$ cat config.mk
export PLATFORM = ihp-sg13g2
export DESIGN_NAME = waveform_output_serdes_flat
export DESIGN_NICKNAME = d
export VERILOG_FILES = /design/src/rtl/waveform_output_serdes_if.sv /design/src/rtl/waveform_output_serdes.sv /design/src/flat_wrapper.sv
export SDC_FILE = /design/constraint.sdc
export NUM_CORES = 1
export LEC_CHECK = 0
export BUFFER_PORTS_ARGS = -buffer_cell sg13g2_buf_2
export CORE_ASPECT_RATIO = 0.8
export CORE_MARGIN = 17
export CORE_UTILIZATION = 50
export DETAILED_ROUTE_END_ITERATION = 12
export MAX_ROUTING_LAYER = Metal4
export PLACE_DENSITY = 0.76
export SLEW_MARGIN = 20
export SYNTH_ARGS = -nofsm -noshare
export SYNTH_HDL_FRONTEND = slang
export SYNTH_SLANG_ARGS = --single-unit
export TNS_END_PERCENT = 20
$ cat constraint.sdc
create_clock -name dac_clk -period 3.5 [get_ports dac_clk]
set_input_delay 0.35 -clock dac_clk [delete_from_list [all_inputs] [get_ports dac_clk]]
set_output_delay 0.35 -clock dac_clk [all_outputs]
set_load 0.005 [all_outputs]
$ cat src/rtl/waveform_output_serdes_if.sv
// Frame handshake between the waveform generator (master) and the DAC serializer (slave).
interface waveform_output_serdes_if #(
    parameter int unsigned LANE_W = 64,
    parameter int unsigned RATIO  = 3
);
    logic [RATIO*LANE_W-1:0] dac_i_data;
    logic                    dac_i_valid;
    logic                    dac_i_ready;

    modport master (output dac_i_data, output dac_i_valid, input dac_i_ready);
    modport slave  (input dac_i_data, input dac_i_valid, output dac_i_ready);
endinterface

$ cat src/rtl/waveform_output_serdes.sv
// Serializes RATIO-slice frames onto one LANE_W DAC word per clock, LMFC-aligned at start-up,
// with idle-pattern fill on underflow and a saturating underflow counter.
module waveform_output_serdes #(
    parameter int unsigned       LANE_W    = 64,
    parameter int unsigned       RATIO     = 3,
    parameter logic [LANE_W-1:0] IDLE_DATA = {LANE_W{1'b0}}
) (
    input  logic                     dac_clk,
    input  logic                     rst,
    waveform_output_serdes_if.slave  dac_i,
    input  logic                     DAC_READY,
    input  logic                     DAC_LMFC,
    output logic [LANE_W-1:0]        dac_o_data,
    output logic                     dac_o_valid,
    input  logic                     underflow_clr,
    output logic [15:0]              underflow_cnt
);
    localparam int unsigned PW   = (RATIO > 1) ? $clog2(RATIO) : 1;
    localparam logic [PW-1:0] LAST = PW'(RATIO - 1);

    typedef enum logic {S_IDLE, S_RUN} state_t;

    state_t                  state, state_nxt;
    logic [PW-1:0]           phase, phase_nxt, phase_inc;
    logic [RATIO*LANE_W-1:0] word_r, word_nxt;
    logic                    uf_r, uf_nxt;
    logic [LANE_W-1:0]       data_nxt;
    logic                    valid_nxt;
    logic [15:0]             cnt_nxt;
    logic                    ready_c;
    logic                    uf_evt;
    logic [LANE_W-1:0]       word_sl [RATIO];

    // Slice view of the held frame
    always_comb begin
        for (int k = 0; k < int'(RATIO); k++) begin
            word_sl[k] = word_r[k*LANE_W +: LANE_W];
        end
    end

    assign phase_inc         = phase + PW'(1);
    assign dac_i.dac_i_ready = ready_c & ~rst;

    always_ff @(posedge dac_clk) begin
        if (rst) begin
            state         <= S_IDLE;
            phase         <= '0;
            word_r        <= '0;
            uf_r          <= 1'b0;
            dac_o_data    <= IDLE_DATA;
            dac_o_valid   <= 1'b0;
            underflow_cnt <= 16'd0;
        end else begin
            state         <= state_nxt;
            phase         <= phase_nxt;
            word_r        <= word_nxt;
            uf_r          <= uf_nxt;
            dac_o_data    <= data_nxt;
            dac_o_valid   <= valid_nxt;
            underflow_cnt <= cnt_nxt;
        end
    end

    always_comb begin
        state_nxt = state;
        phase_nxt = phase;
        word_nxt  = word_r;
        uf_nxt    = uf_r;
        data_nxt  = dac_o_data;
        valid_nxt = dac_o_valid;
        ready_c   = 1'b0;
        uf_evt    = 1'b0;

        case (state)
            S_IDLE: begin
                ready_c   = DAC_READY & DAC_LMFC;
                data_nxt  = IDLE_DATA;
                valid_nxt = 1'b0;
                if (ready_c && dac_i.dac_i_valid) begin
                    word_nxt  = dac_i.dac_i_data;
                    data_nxt  = dac_i.dac_i_data[LANE_W-1:0];
                    valid_nxt = 1'b1;
                    phase_nxt = '0;
                    uf_nxt    = 1'b0;
                    state_nxt = S_RUN;
                end
            end
            S_RUN: begin
                if (!DAC_READY) begin
                    // Link loss drops the frame; realignment needs a fresh LMFC in IDLE
                    state_nxt = S_IDLE;
                    data_nxt  = IDLE_DATA;
                    valid_nxt = 1'b0;
                    phase_nxt = '0;
                    word_nxt  = '0;
                    uf_nxt    = 1'b0;
                end else if (phase == LAST) begin
                    ready_c   = 1'b1;
                    phase_nxt = '0;
                    if (dac_i.dac_i_valid) begin
                        word_nxt  = dac_i.dac_i_data;
                        data_nxt  = dac_i.dac_i_data[LANE_W-1:0];
                        valid_nxt = 1'b1;
                        uf_nxt    = 1'b0;
                    end else begin
                        // Idle for a whole frame so the LMFC phase is preserved
                        uf_nxt    = 1'b1;
                        data_nxt  = IDLE_DATA;
                        valid_nxt = 1'b0;
                        uf_evt    = 1'b1;
                    end
                end else begin
                    phase_nxt = phase_inc;
                    data_nxt  = uf_r ? IDLE_DATA : word_sl[phase_inc];
                    valid_nxt = ~uf_r;
                end
            end
            default: state_nxt = S_IDLE;
        endcase

        cnt_nxt = underflow_cnt;
        if (underflow_clr) begin
            cnt_nxt = uf_evt ? 16'd1 : 16'd0;
        end else if (uf_evt && (underflow_cnt != 16'hFFFF)) begin
            cnt_nxt = underflow_cnt + 16'd1;
        end
    end
endmodule

$ cat src/flat_wrapper.sv
// flat-port wrapper written by rule: the top's interface ports become plain ports
module waveform_output_serdes_flat 
#(
    parameter int unsigned       LANE_W    = 64,
    parameter int unsigned       RATIO     = 3,
    parameter logic [LANE_W-1:0] IDLE_DATA = {LANE_W{1'b0}}
)
  (dac_clk, rst, DAC_READY, DAC_LMFC, dac_o_data, dac_o_valid, underflow_clr, underflow_cnt, dac_i_dac_i_data, dac_i_dac_i_valid, dac_i_dac_i_ready);
  waveform_output_serdes_if #(.LANE_W(LANE_W), .RATIO(RATIO)) dac_i_i ();
  input  logic dac_clk;
  input  logic rst;
  input  logic DAC_READY;
  input  logic DAC_LMFC;
  output logic [LANE_W-1:0] dac_o_data;
  output logic dac_o_valid;
  input  logic underflow_clr;
  output logic [15:0] underflow_cnt;
  input wire logic [$bits(dac_i_i.dac_i_data)-1:0] dac_i_dac_i_data;
  input wire logic [$bits(dac_i_i.dac_i_valid)-1:0] dac_i_dac_i_valid;
  output wire logic [$bits(dac_i_i.dac_i_ready)-1:0] dac_i_dac_i_ready;
  assign dac_i_i.dac_i_data = dac_i_dac_i_data;
  assign dac_i_i.dac_i_valid = dac_i_dac_i_valid;
  assign dac_i_dac_i_ready = dac_i_i.dac_i_ready;
  waveform_output_serdes #(.LANE_W(LANE_W), .RATIO(RATIO), .IDLE_DATA(IDLE_DATA)) u_core (.dac_clk(dac_clk), .rst(rst), .dac_i(dac_i_i), .DAC_READY(DAC_READY), .DAC_LMFC(DAC_LMFC), .dac_o_data(dac_o_data), .dac_o_valid(dac_o_valid), .underflow_clr(underflow_clr), .underflow_cnt(underflow_cnt));
endmodule
==> run metrics, run 1 <==
outcome complete, no violations; RSZ-0062 raised after global routing false; Worst Setup Start Kind flop; Placer Congestion just under 0.7; area leader, netlist dfrbpq_1; post-synth top area share ~55%; max-cap check violation count 0; post-route ant nets 0; Tmin final around 2000 ps; Layout area overhead 26.08%; CP cell instances buf_1 > nand3b_1 > a21oi_1 > nor3_1 > buf_1 > buf_1 > buf_1 > a21o_1; postcts setup bufs 0; PnR worst setup slack 1481 ps; Worst EP required between 3000 and 4000 ps; share of post-route cells with drive strength above 1 16.43%; Syn Area/Cell between 15 and 20 sq um; initial antenna violation count 0; Cell variety after synth 32; HPWL after DPL roughly 42 mm; Worst setup EP type flop; top cells by area, synth dfrbpq_1 55%, a21o_1 10%, nor3_1 7.2%; clock tree buffer depth 3; WL Metal4 ~1.4 mm; later-pin clock latency in the skew report 300 ps; Die W around 280 microns; ys flop type dfrbpq_1; # IOs between 200 and 300; Cells after Synth roughly 1400; Slowest cell on crit path nor3_1; Worst Reg2Reg Path Length in Cells 8; DRT Pass-1 Iters 4; CTS clk-pin slew, worst paths about 30 ps; final cycle utilization of the critical path between 50% and 60%; power per cell area 243.4 nW/um^2; Worst Hold Class input port to flop; crit path kind flop to flop; VDD IR-drop max approximately 4800 uV; DR iter-0 viols ~690; Metal3 WL between 20 and 25 mm; post-layout util between 60% and 70%; Warnings, synthesis 1; Placed Instance Area around 29000 sq um; Hold Slack approximately 230 ps; DRT Metal2 WL 28.40 mm; Final Hold Viols 0; port bufs ~280; Worst EP arrival 2200 ps; Worst Path Max Fanout 8; core outline area just under 50000 sq um; Reg2Reg Setup Slack 1480 ps; Ant. Diodes 0; first-pass GRT wire length 82.02 mm; hold_buf cts 0; post_cts resized 0; number of clock sinks between 200 and 300; Mapped Area around 25000 sq um; max incr delay on CP between 400 and 500 ps; CP most frequent cell buf_1; # DRC 0; FF+latch count, synth 277; worst setup path start u_core.phase[0]$_SDFFE_PP0P_; Tap Cells 0; Synth top cells by count 277 x dfrbpq_1, 201 x inv_1, 197 x nor3_1; worst setup path endpoint u_core.word_r[108]$_SDFFE_PP0P_; clock tree from TritonCTS built; initial core utilization 50.76%; row cnt 52; fin area between 30000 and 40000 sq um; Slew Limit Fails 0; pins over their fanout limit 0; worst flop-to-flop path startpoint u_core.phase[0]$_SDFFE_PP0P_; final setup fails 0; Post-Place Worst Slack 1411 ps; Worst Skew 5.748 ps; post-detailed-route wirelength per cell between 20 and 30 microns; gr ovfl total 0; Max Clock Freq between 400 and 500 MHz; largest net degree at the start of global routing 9; Leak Pwr 1278 nW; routed vias 11380; r2r endpoint u_core.word_r[108]$_SDFFE_PP0P_; Nets around 2300; max_slew headroom 77.19%; cts bufs inserted 44; Seq/Total Area, Yosys 54.82%; die area 65900 sq um; most numerous cell in the Yosys netlist dfrbpq_1; vias in the first global route around 12000; gr usage total between 10 and 15%; worst-margin pin slew ~570 ps; htree depth 3; vias per inst between 5 and 6; root buf cell buf_8; final setup TNS 0 ps; drt total wl 52.65 mm; Die Ht between 200 and 250 microns
[layout by cell type, fill, tap and decap left out, drive strengths merged, types with 2 or more instances in the layout]
cell	netlist	final
a21o	195	195
nand3	5	5
nand2b	68	68
buf	117	484
nor3	200	200
a21oi	80	80
mux2	71	71
nor4	7	7
nor2	21	21
o21ai	5	5
or3	2	2
dfrbpq	277	277
tiehi	1	277
a22oi	64	64
inv	201	201
nand4	6	6
and2	10	10
nand3b	4	4
nand2	71	71
or2	4	4
and3	2	2
[registers in the layout (all words and copies together) (netlist names)]
signal / flops
u_core.dac_o_data: 64
u_core.dac_o_valid: 1
u_core.phase: 2
u_core.state: 1
u_core.uf_r: 1
u_core.underflow_cnt: 16
u_core.word_r: 192
[kinds of logic after synthesis]
| family | share of synthesized area (%) |
|---|---|
| flip-flops | 54.82 |
| other | 0.02932 |
| buffers and inverters | 9.499 |
| AND/OR/NAND/NOR | 14.45 |
| multiplexers | 5.204 |
| AO/OA/AOI/OAI | 16.00 |
[routing by layer]
| metal | share of wire [%] | GRT usage, % | vias to the layer above |
|---|---|---|---|
| Metal5 | 0 | - | - |
| Metal4 | 2.6 | 0.08545 | 0 |
| Metal3 | 43 | 16.33 | 215 |
| Metal2 | 54 | 25.88 | 5190 |
| Metal1 | - | - | 5973 |
[worst max-delay path: cells and delay by family (launching register included)]
family                 cells  cell delay [ps]
AO/OA/AOI/OAI              2              230
buffers and inverters      4              890
flip-flops                 1              190
AND/OR/NAND/NOR            2              600
[cell type report]
type / instances / area [sq um]
sequential: 277 / 13570
fill: 2433 / 17570
clock buffer: 50 / 2050
inverter: 201 / 1094
tie: 277 / 2010
multi-input combinational: 818 / 8829
timing repair buffer: 434 / 3660
[how the worst min path moves through the flow]
stage                                             to                       startpoint  slack [ps]  cells after the start
finish              u_core.dac_o_data[55]$_SDFF_PP0_             dac_i_dac_i_data[55]         230                      3
global route        u_core.dac_o_data[59]$_SDFF_PP0_             dac_i_dac_i_data[59]         210                      3
detailed placement   u_core.word_r[114]$_SDFFE_PP0P_  u_core.word_r[114]$_SDFFE_PP0P_         300                      1
floorplan            u_core.word_r[100]$_SDFFE_PP0P_  u_core.word_r[100]$_SDFFE_PP0P_         290                      1
CTS                 u_core.dac_o_data[22]$_SDFF_PP0_             dac_i_dac_i_data[22]         200                      3
global placement      u_core.word_r[79]$_SDFFE_PP0P_   u_core.word_r[79]$_SDFFE_PP0P_         300                      1
[metrics by stage]
step           power [W]  std cells
2_1_floorplan   0.004674       1690
3_3_place_gp    0.004815       2007
3_5_place_dp    0.004824       2007
4_1_cts         0.007620       2057
5_1_grt         0.007781       2057
6_report        0.007598       2057
[report_power, final]
group / internal [W] / switching, W
registers: 0.00440 / 0.0000267
clock network: 0.00186 / 0.000935
logic: 0.000159 / 0.000215
total: 0.00642 / 0.00118
(Power assumes the default switching activity.)
==> run 2, diff against run 1 <==
--- a/config.mk
+++ b/config.mk
@@ -5,13 +5,14 @@
 export SDC_FILE = /design/constraint.sdc
 export NUM_CORES = 1
 export LEC_CHECK = 0
+export ABC_AREA = 1
 export BUFFER_PORTS_ARGS = -buffer_cell sg13g2_buf_2
 export CORE_ASPECT_RATIO = 0.8
 export CORE_MARGIN = 17
 export CORE_UTILIZATION = 50
 export DETAILED_ROUTE_END_ITERATION = 12
 export MAX_ROUTING_LAYER = Metal4
-export PLACE_DENSITY = 0.76
+export PLACE_DENSITY = 0.8
 export SLEW_MARGIN = 20
 export SYNTH_ARGS = -nofsm -noshare
 export SYNTH_HDL_FRONTEND = slang
==> constraint.sdc (replaced) <==
create_clock -name dac_clk -period 1.8 [get_ports dac_clk]
set_input_delay 0.18 -clock dac_clk [delete_from_list [all_inputs] [get_ports dac_clk]]
set_output_delay 0.18 -clock dac_clk [all_outputs]
set_load 0.005 [all_outputs]
==> run 2 against run 1 <==
- area after synthesis decreased by 8.5%
- via count decreased by 3.0%
- fmax up 21%
- register-to-register slack worse by 1400 ps
- sequential power grew 97%
- sequential cell count did not move
- largest cell class unchanged
- sequential share of layout area grew 2.0 points
- die area down 7.4%
- final cell count increased by 1.1%
- setup slack lost 1400 ps
- critical path type unchanged
==> run metrics, run 2 <==
HPWL after DPL 41.16 mm (-1.7%); Final Hold Viols 0 (unchanged); main combinational cell family by area after synthesis compound AO/OA/AOI/OAI gates; Syn Area/Cell 16.13 sq um (-7.9%); Nets 2273 (+0.98%); port bufs 279 (unchanged); most numerous cell in the Yosys netlist nand2_1; Post-Layout Cell Count 2079 (+1.1%); Hold Slack 45.22 ps (-187.9 ps); final setup fails 0 (unchanged); clock tree buffer depth 3 (unchanged); VDD IR-drop max 9167 uV (+92%); Mapped Area 22660 sq um (-8.5%); pins over their fanout limit 0 (unchanged); crit path kind flop to flop; Worst setup EP type flop; DRT Pass-1 Iters 5 (+1); Die Ht 224.4 microns (-3.7%); Worst EP arrival 1840 ps (-360 ps); max incr delay on CP 210 ps (-260 ps); later-pin clock latency in the skew report 300 ps (about the same); core outline area 44010 sq um (-9.8%); complex-gate fraction of the synthesized area 17.20% (+1.2 points); post-synthesis mux area share 0% (-5.2 points); Placed Instance Area 27690 sq um (-5.0%); clock tree from TritonCTS built; Leak Pwr 1064 nW (-17%); htree depth 3 (unchanged); PnR worst setup slack 129.0 ps (-1352 ps); Worst EP required 1970 ps (-1710 ps); gr usage total 14.83% (+0.54 points); die area 61050 sq um (-7.4%); cts bufs inserted 44 (unchanged); Largest regs u_core.word_r x192, u_core.dac_o_data x64, u_core.underflow_cnt x16; initial antenna violation count 0 (unchanged); Worst Skew 11.41 ps (+5.667 ps); row cnt 49 (-5.8%); gr ovfl total 0 (unchanged); vias in the first global route 11630 (-4.4%); power per cell area 501.0 nW/um^2 (+110%); fin area 29830 sq um (-4.4%); cell family with most CP delay simple AND/OR/NAND/NOR gates; # IOs 280 (unchanged); Worst Setup Start Kind flop; hold_buf cts 0 (unchanged); simple-gate share of the synthesized area 15.76% (+1.3 points); ys flop type dfrbpq_1; final setup TNS 0 ps (unchanged); final cycle utilization of the critical path 92.84% (+35 points); worst-margin pin slew 346.6 ps (-225.4 ps); Placer Congestion 0.7061 (+3.2%); commonest cells after routing, fill and taps aside 334 x nand2_1, 289 x buf_2, 277 x tiehi; Max Clock Freq 598.4 MHz (+21%); top cells by area, synth dfrbpq_1 60%, nand2_1 11%, o21ai_1 8.0%; FF+latch count, synth 277 (unchanged); drt total wl 51.69 mm (-1.8%); Seq/Total Area, Yosys 59.88% (+5.1 points); Tmin final 1671 ps (-348.3 ps); # fillers 2129 (-12%); routed vias 11040 (-3.0%); root buf cell buf_8; Slew Limit Fails 0 (unchanged); Warnings, synthesis 1 (unchanged); initial core utilization 51.50% (+0.74 points); Tap Cells 0 (unchanged); Layout area overhead 31.62%; Die W 272.0 microns (-3.8%); Worst Hold Class input port to flop; CP cell instances nand2_2 > nor3_2 > nand4_1 > nor3_2 > nand4_1 > nor3_2 > nand3_1 > nand2_2 > nand2_2 > buf_4 > a21oi_2; XOR/XNOR Fraction of Synth Area 0.06405% (+0.064 points); area leader, netlist dfrbpq_1; Worst Path Max Fanout 6 (-2); max reg flops 192 (unchanged); number of clock sinks 277 (unchanged); CTS clk-pin slew, worst paths 30 ps (about the same); most common cell after layout, fill and taps aside nand2_1; max_slew headroom 86.18% (+9.0 points); Cell variety after synth 22 (-31%); Post-Place Worst Slack 49.52 ps (-1361 ps); largest net degree at the start of global routing 9 (unchanged); vias per inst 5.310 (-4.0%); WP buf/inv 1 (-3); Cells after Synth 1405 (-0.64%); # DRC 0 (unchanged); max-cap check violation count 0 (unchanged); Slowest cell on crit path dfrbpq_2; Synth top cells by count 334 x nand2_1, 277 x dfrbpq_1, 199 x o21ai_1; post-route ant nets 0 (unchanged); largest reg by FF count u_core.word_r; share of post-route cells with drive strength above 1 18.04% (+1.6 points); placed cell count 2018 (+0.55%); DR iter-0 viols 655 (-4.9%); outcome complete, no violations; Ant. Diodes 0 (unchanged); post-synth top area share 59.88% (+5.1 points); first-pass GRT wire length 78.88 mm (-3.8%); post-detailed-route wirelength per cell 24.86 microns (-2.9%)
## run 2: cell types whose count changed after synthesis, moves of 13 or more
| cell | before | now |
|---|---|---|
| buf_8 | 14 | 1 |
| mux2_1 | 71 | 0 |
| buf_2 | 43 | 0 |
| nand2_1 | 71 | 334 |
| a21oi_1 | 79 | 137 |
| o21ai_1 | 5 | 199 |
| inv_1 | 201 | 163 |
| nor3_1 | 197 | 1 |
| buf_1 | 46 | 93 |
| a21o_1 | 195 | 0 |
| buf_4 | 14 | 1 |
## run 2: through the flow
step	utilization [%]	total power, W
2_1_floorplan	-	0.009165
3_3_place_gp	62.93	0.009525
3_5_place_dp	62.93	0.009551
4_1_cts	67.59	0.01496
5_1_grt	67.78	0.01530
6_report	67.78	0.01495
## run 2: report_power, final
part	internal, W	switching (W)
clock network	0.00362	0.00181
registers	0.00864	0.0000839
logic	0.000308	0.000480
## run 2: routing by layer
metal   GRT usage, %  wire length (microns)
Metal5             -                      0
Metal4        0.1725                   1498
Metal3         17.73                  23300
Metal2         25.89                  26890
## run 2: what timing repair did
item,CTS,global route
endpoints found under the setup margin,0,13
setup buffers,0,11
resized for setup,0,2
## run 2: final timing paths
kind         cells past startpoint  slack (ps)                                    to                            startpoint
min                              3          50       u_core.word_r[188]$_SDFFE_PP0P_                 dac_i_dac_i_data[188]
max                             11         130  u_core.underflow_cnt[7]$_SDFFE_PP0P_  u_core.underflow_cnt[1]$_SDFFE_PP0P_
min reg2reg                      2         290       u_core.word_r[169]$_SDFFE_PP0P_       u_core.word_r[169]$_SDFFE_PP0P_
max reg2reg                     11         130  u_core.underflow_cnt[7]$_SDFFE_PP0P_  u_core.underflow_cnt[1]$_SDFFE_PP0P_
## run 2: cell type report
type,instances,area [sq um],area share (%)
repair buffers,443,3825,12.82
clock buffers,50,2050,6.873
flip-flops and latches,277,13570,45.50
multi-input cells,869,7486,25.10
inverters,163,887.2,2.974
tie cells,277,2010,6.739
## run 2: logic make-up (layout without fill, tap and decap cells)
group | count (synthesis) | after routing
compound gates | 411 | 411
simple gates | 457 | 457
flops | 277 | 277
xor+xnor | 1 | 1
other cells | 1 | 277
buf+inv | 258 | 656
## run 2: worst min-delay path, delay by kind of cell
family	cells	cell delay [ps]
buffers and inverters	1	60
AND/OR/NAND/NOR	1	40
AO/OA/AOI/OAI	1	40
==> run 3, diff against run 2 <==
--- a/config.mk
+++ b/config.mk
@@ -13,6 +13,7 @@
 export DETAILED_ROUTE_END_ITERATION = 12
 export MAX_ROUTING_LAYER = Metal4
 export PLACE_DENSITY = 0.8
+export REMOVE_ABC_BUFFERS = 1
 export SLEW_MARGIN = 20
 export SYNTH_ARGS = -nofsm -noshare
 export SYNTH_HDL_FRONTEND = slang
==> constraint.sdc (replaced) <==
create_clock -name dac_clk -period 1.5 [get_ports dac_clk]
set_input_delay 0.15 -clock dac_clk [delete_from_list [all_inputs] [get_ports dac_clk]]
set_output_delay 0.15 -clock dac_clk [all_outputs]
set_load 0.005 [all_outputs]
==> run 3 against run 2 <==
- the run now ends with setup timing unresolved
- die area stayed put
- power is 21% higher
- sequential cell count stayed put
- core utilization is 2.3 points higher
- clock-buffer cell count stayed put
- hold slack worse by 22 ps
- critical path depth is 3 higher
- largest power group unchanged
==> run metrics, run 3 (synthesis gave the netlist of run 2 again) <==
cts bufs inserted 44 (unchanged); Nets 2327 (+2.4%); commonest cells after routing, fill and taps aside 331 x nand2_1, 312 x buf_2, 277 x tiehi; Post-Place Worst Slack -101.9 ps (-151.4 ps); Max Clock Freq 604.9 MHz (+1.1%); Worst setup EP type flop; largest reg by FF count u_core.word_r; Die Ht 224.4 microns (unchanged); most common cell after layout, fill and taps aside nand2_1; routed vias 11460 (+3.8%); failing checks setup timing; max-cap check violation count 0 (unchanged); worst flop-to-flop path startpoint u_core.underflow_cnt[1]$_SDFFE_PP0P_; max reg flops 192 (unchanged); clock tree from TritonCTS built; Ant. Diodes 0 (unchanged); Hold Path Depth 3 (unchanged); post-detailed-route wirelength per cell 24.89 microns (+0.10%); DRT Metal2 WL 27.98 mm (+4.0%); vias per inst 5.373 (+1.2%); crit path kind flop to flop; DRT Pass-1 Iters 5 (unchanged); PnR worst setup slack -153.2 ps (-282.1 ps); first-pass GRT wire length 80.25 mm (+1.7%); Layout area overhead 36.05%; port bufs 279 (unchanged); Worst Path Max Fanout 3 (-3); WP buf/inv 6 (+5); gr ovfl total 0 (unchanged); Reg2Reg Setup Slack -150 ps (-280 ps); post-layout util 70.06% (+2.3 points); worst-margin pin slew 378.7 ps (+32.09 ps); share of post-route cells with drive strength above 1 20.58% (+2.5 points); outcome finished with violations; row cnt 49 (unchanged); Worst Hold Class input port to flop; # IOs 280 (unchanged); Leak Pwr 1036 nW (-2.6%); Worst Reg2Reg Path Length in Cells 14 (+3); cell family with most CP delay simple AND/OR/NAND/NOR gates; WL Metal4 2.051 mm (+37%); post-route ant nets 0 (unchanged); largest net degree at the start of global routing 9 (unchanged); DR iter-0 viols 775 (+18%); CTS clk-pin slew, worst paths 30 ps (about the same); vias in the first global route 11750 (+0.98%); drt total wl 53.09 mm (+2.7%); HPWL after DPL 41.75 mm (+1.4%); initial core utilization 51.50% (unchanged); Worst Hold Path EP u_core.word_r[95]$_SDFFE_PP0P_; top routing layer in use Metal4; Placed Instance Area 28180 sq um (+1.8%); max incr delay on CP 200 ps (about the same); clock tree buffer depth 3 (unchanged); VDD IR-drop max 16260 uV (+77%); RSZ-0062 raised after global routing true; fin area 30830 sq um (+3.4%); Hold Slack 22.81 ps (-22.41 ps); final setup TNS -2059 ps (-2059 ps); # fillers 2011 (-5.5%); final cycle utilization of the critical path 110.2% (+17 points); Slew Limit Fails 0 (unchanged); max_slew headroom 84.90% (-1.3 points); gr usage total 15.07% (+0.24 points); CP cell instances nand2_2 > nor3_2 > nand4_1 > nor3_2 > nand4_1 > buf_1 > buf_1 > buf_1 > buf_1 > buf_1 > nor2_2 > inv_1 > o21ai_1 > a21oi_2; CP most frequent cell buf_1; Slowest cell on crit path nand4_1; Tmin final 1653 ps (-17.88 ps); r2r endpoint u_core.underflow_cnt[12]$_SDFFE_PP0P_; Worst Skew 8.368 ps (-3.047 ps); later-pin clock latency in the skew report 300 ps (about the same); initial antenna violation count 0 (unchanged); die area 61050 sq um (unchanged); Largest regs u_core.word_r x192, u_core.dac_o_data x64, u_core.underflow_cnt x16; Worst EP arrival 1840 ps (about the same); root buf cell buf_8; htree depth 3 (unchanged); Placer Congestion 0.6929 (-1.9%); final setup fails 15 (+15); Worst EP required 1680 ps (-290 ps); # DRC 0 (unchanged); pins over their fanout limit 0 (unchanged); Final Hold Viols 0 (unchanged); Tap Cells 0 (unchanged); number of clock sinks 277 (unchanged); critical hold path startpoint dac_i_dac_i_data[95]; Metal3 WL 23.06 mm (-1.0%); core outline area 44010 sq um (unchanged); power per cell area 585.9 nW/um^2 (+17%); Die W 272.0 microns (unchanged); Worst Setup Start Kind flop
==> run 3: through the flow <==
stage	total power, W	instances
6_report	0.01807	2133
3_5_place_dp	0.01153	2046
2_1_floorplan	0.01096	1586
5_1_grt	0.01850	2133
4_1_cts	0.01804	2116
3_3_place_gp	0.01150	2046
==> run 3: power breakdown <==
group	switching, W	internal (W)
clock network	0.00219	0.00435
registers	0.0000978	0.0104
logic	0.000605	0.000458
==> run 3: worst min-delay path, delay by kind of cell <==
family | cells | cell delay, ps
compound gates | 1 | 50
buf+inv | 2 | 90
==> run 3: layout make-up <==
type / count / area [sq um] / share of cell area [%]
sequential: 277 / 13570 / 44.02
tie: 277 / 2010 / 6.520
multi-input combinational: 869 / 7544 / 24.47
timing repair buffer: 497 / 4761 / 15.44
clock buffer: 50 / 2050 / 6.649
inverter: 163 / 894.5 / 2.901
==> run 3: worst max path at each step <==
stage / start / to / slack, ps / cells after the start
CTS: u_core.underflow_cnt[1]$_SDFFE_PP0P_ / u_core.underflow_cnt[5]$_SDFFE_PP0P_ / -40 / 12
global placement: u_core.underflow_cnt[3]$_SDFFE_PP0P_ / u_core.underflow_cnt[5]$_SDFFE_PP0P_ / 10 / 12
finish: u_core.underflow_cnt[1]$_SDFFE_PP0P_ / u_core.underflow_cnt[12]$_SDFFE_PP0P_ / -150 / 14
global route: u_core.underflow_cnt[1]$_SDFFE_PP0P_ / u_core.underflow_cnt[12]$_SDFFE_PP0P_ / -280 / 12
detailed placement: u_core.underflow_cnt[2]$_SDFFE_PP0P_ / u_core.underflow_cnt[5]$_SDFFE_PP0P_ / -100 / 12
floorplan: u_core.phase[1]$_SDFFE_PP0P_ / u_core.word_r[100]$_SDFFE_PP0P_ / -4400 / 8
==> run 3: per-layer routing <==
metal   GRT usage (%)  vias up
Metal5              -        -
Metal4         0.1104        0
Metal3          17.26      353
Metal2          27.32     5141
Metal1              -     5966
==> run 3: timing repair <==
action | in CTS | in global routing
setup buffers | 9 | 14
endpoints found under the hold margin | 11 | 7
hold buffers | 11 | 7
pin swaps | 2 | 4
gates resized for setup | 7 | 29
gates cloned | 0 | 0
endpoints found under the setup margin | 30 | 178
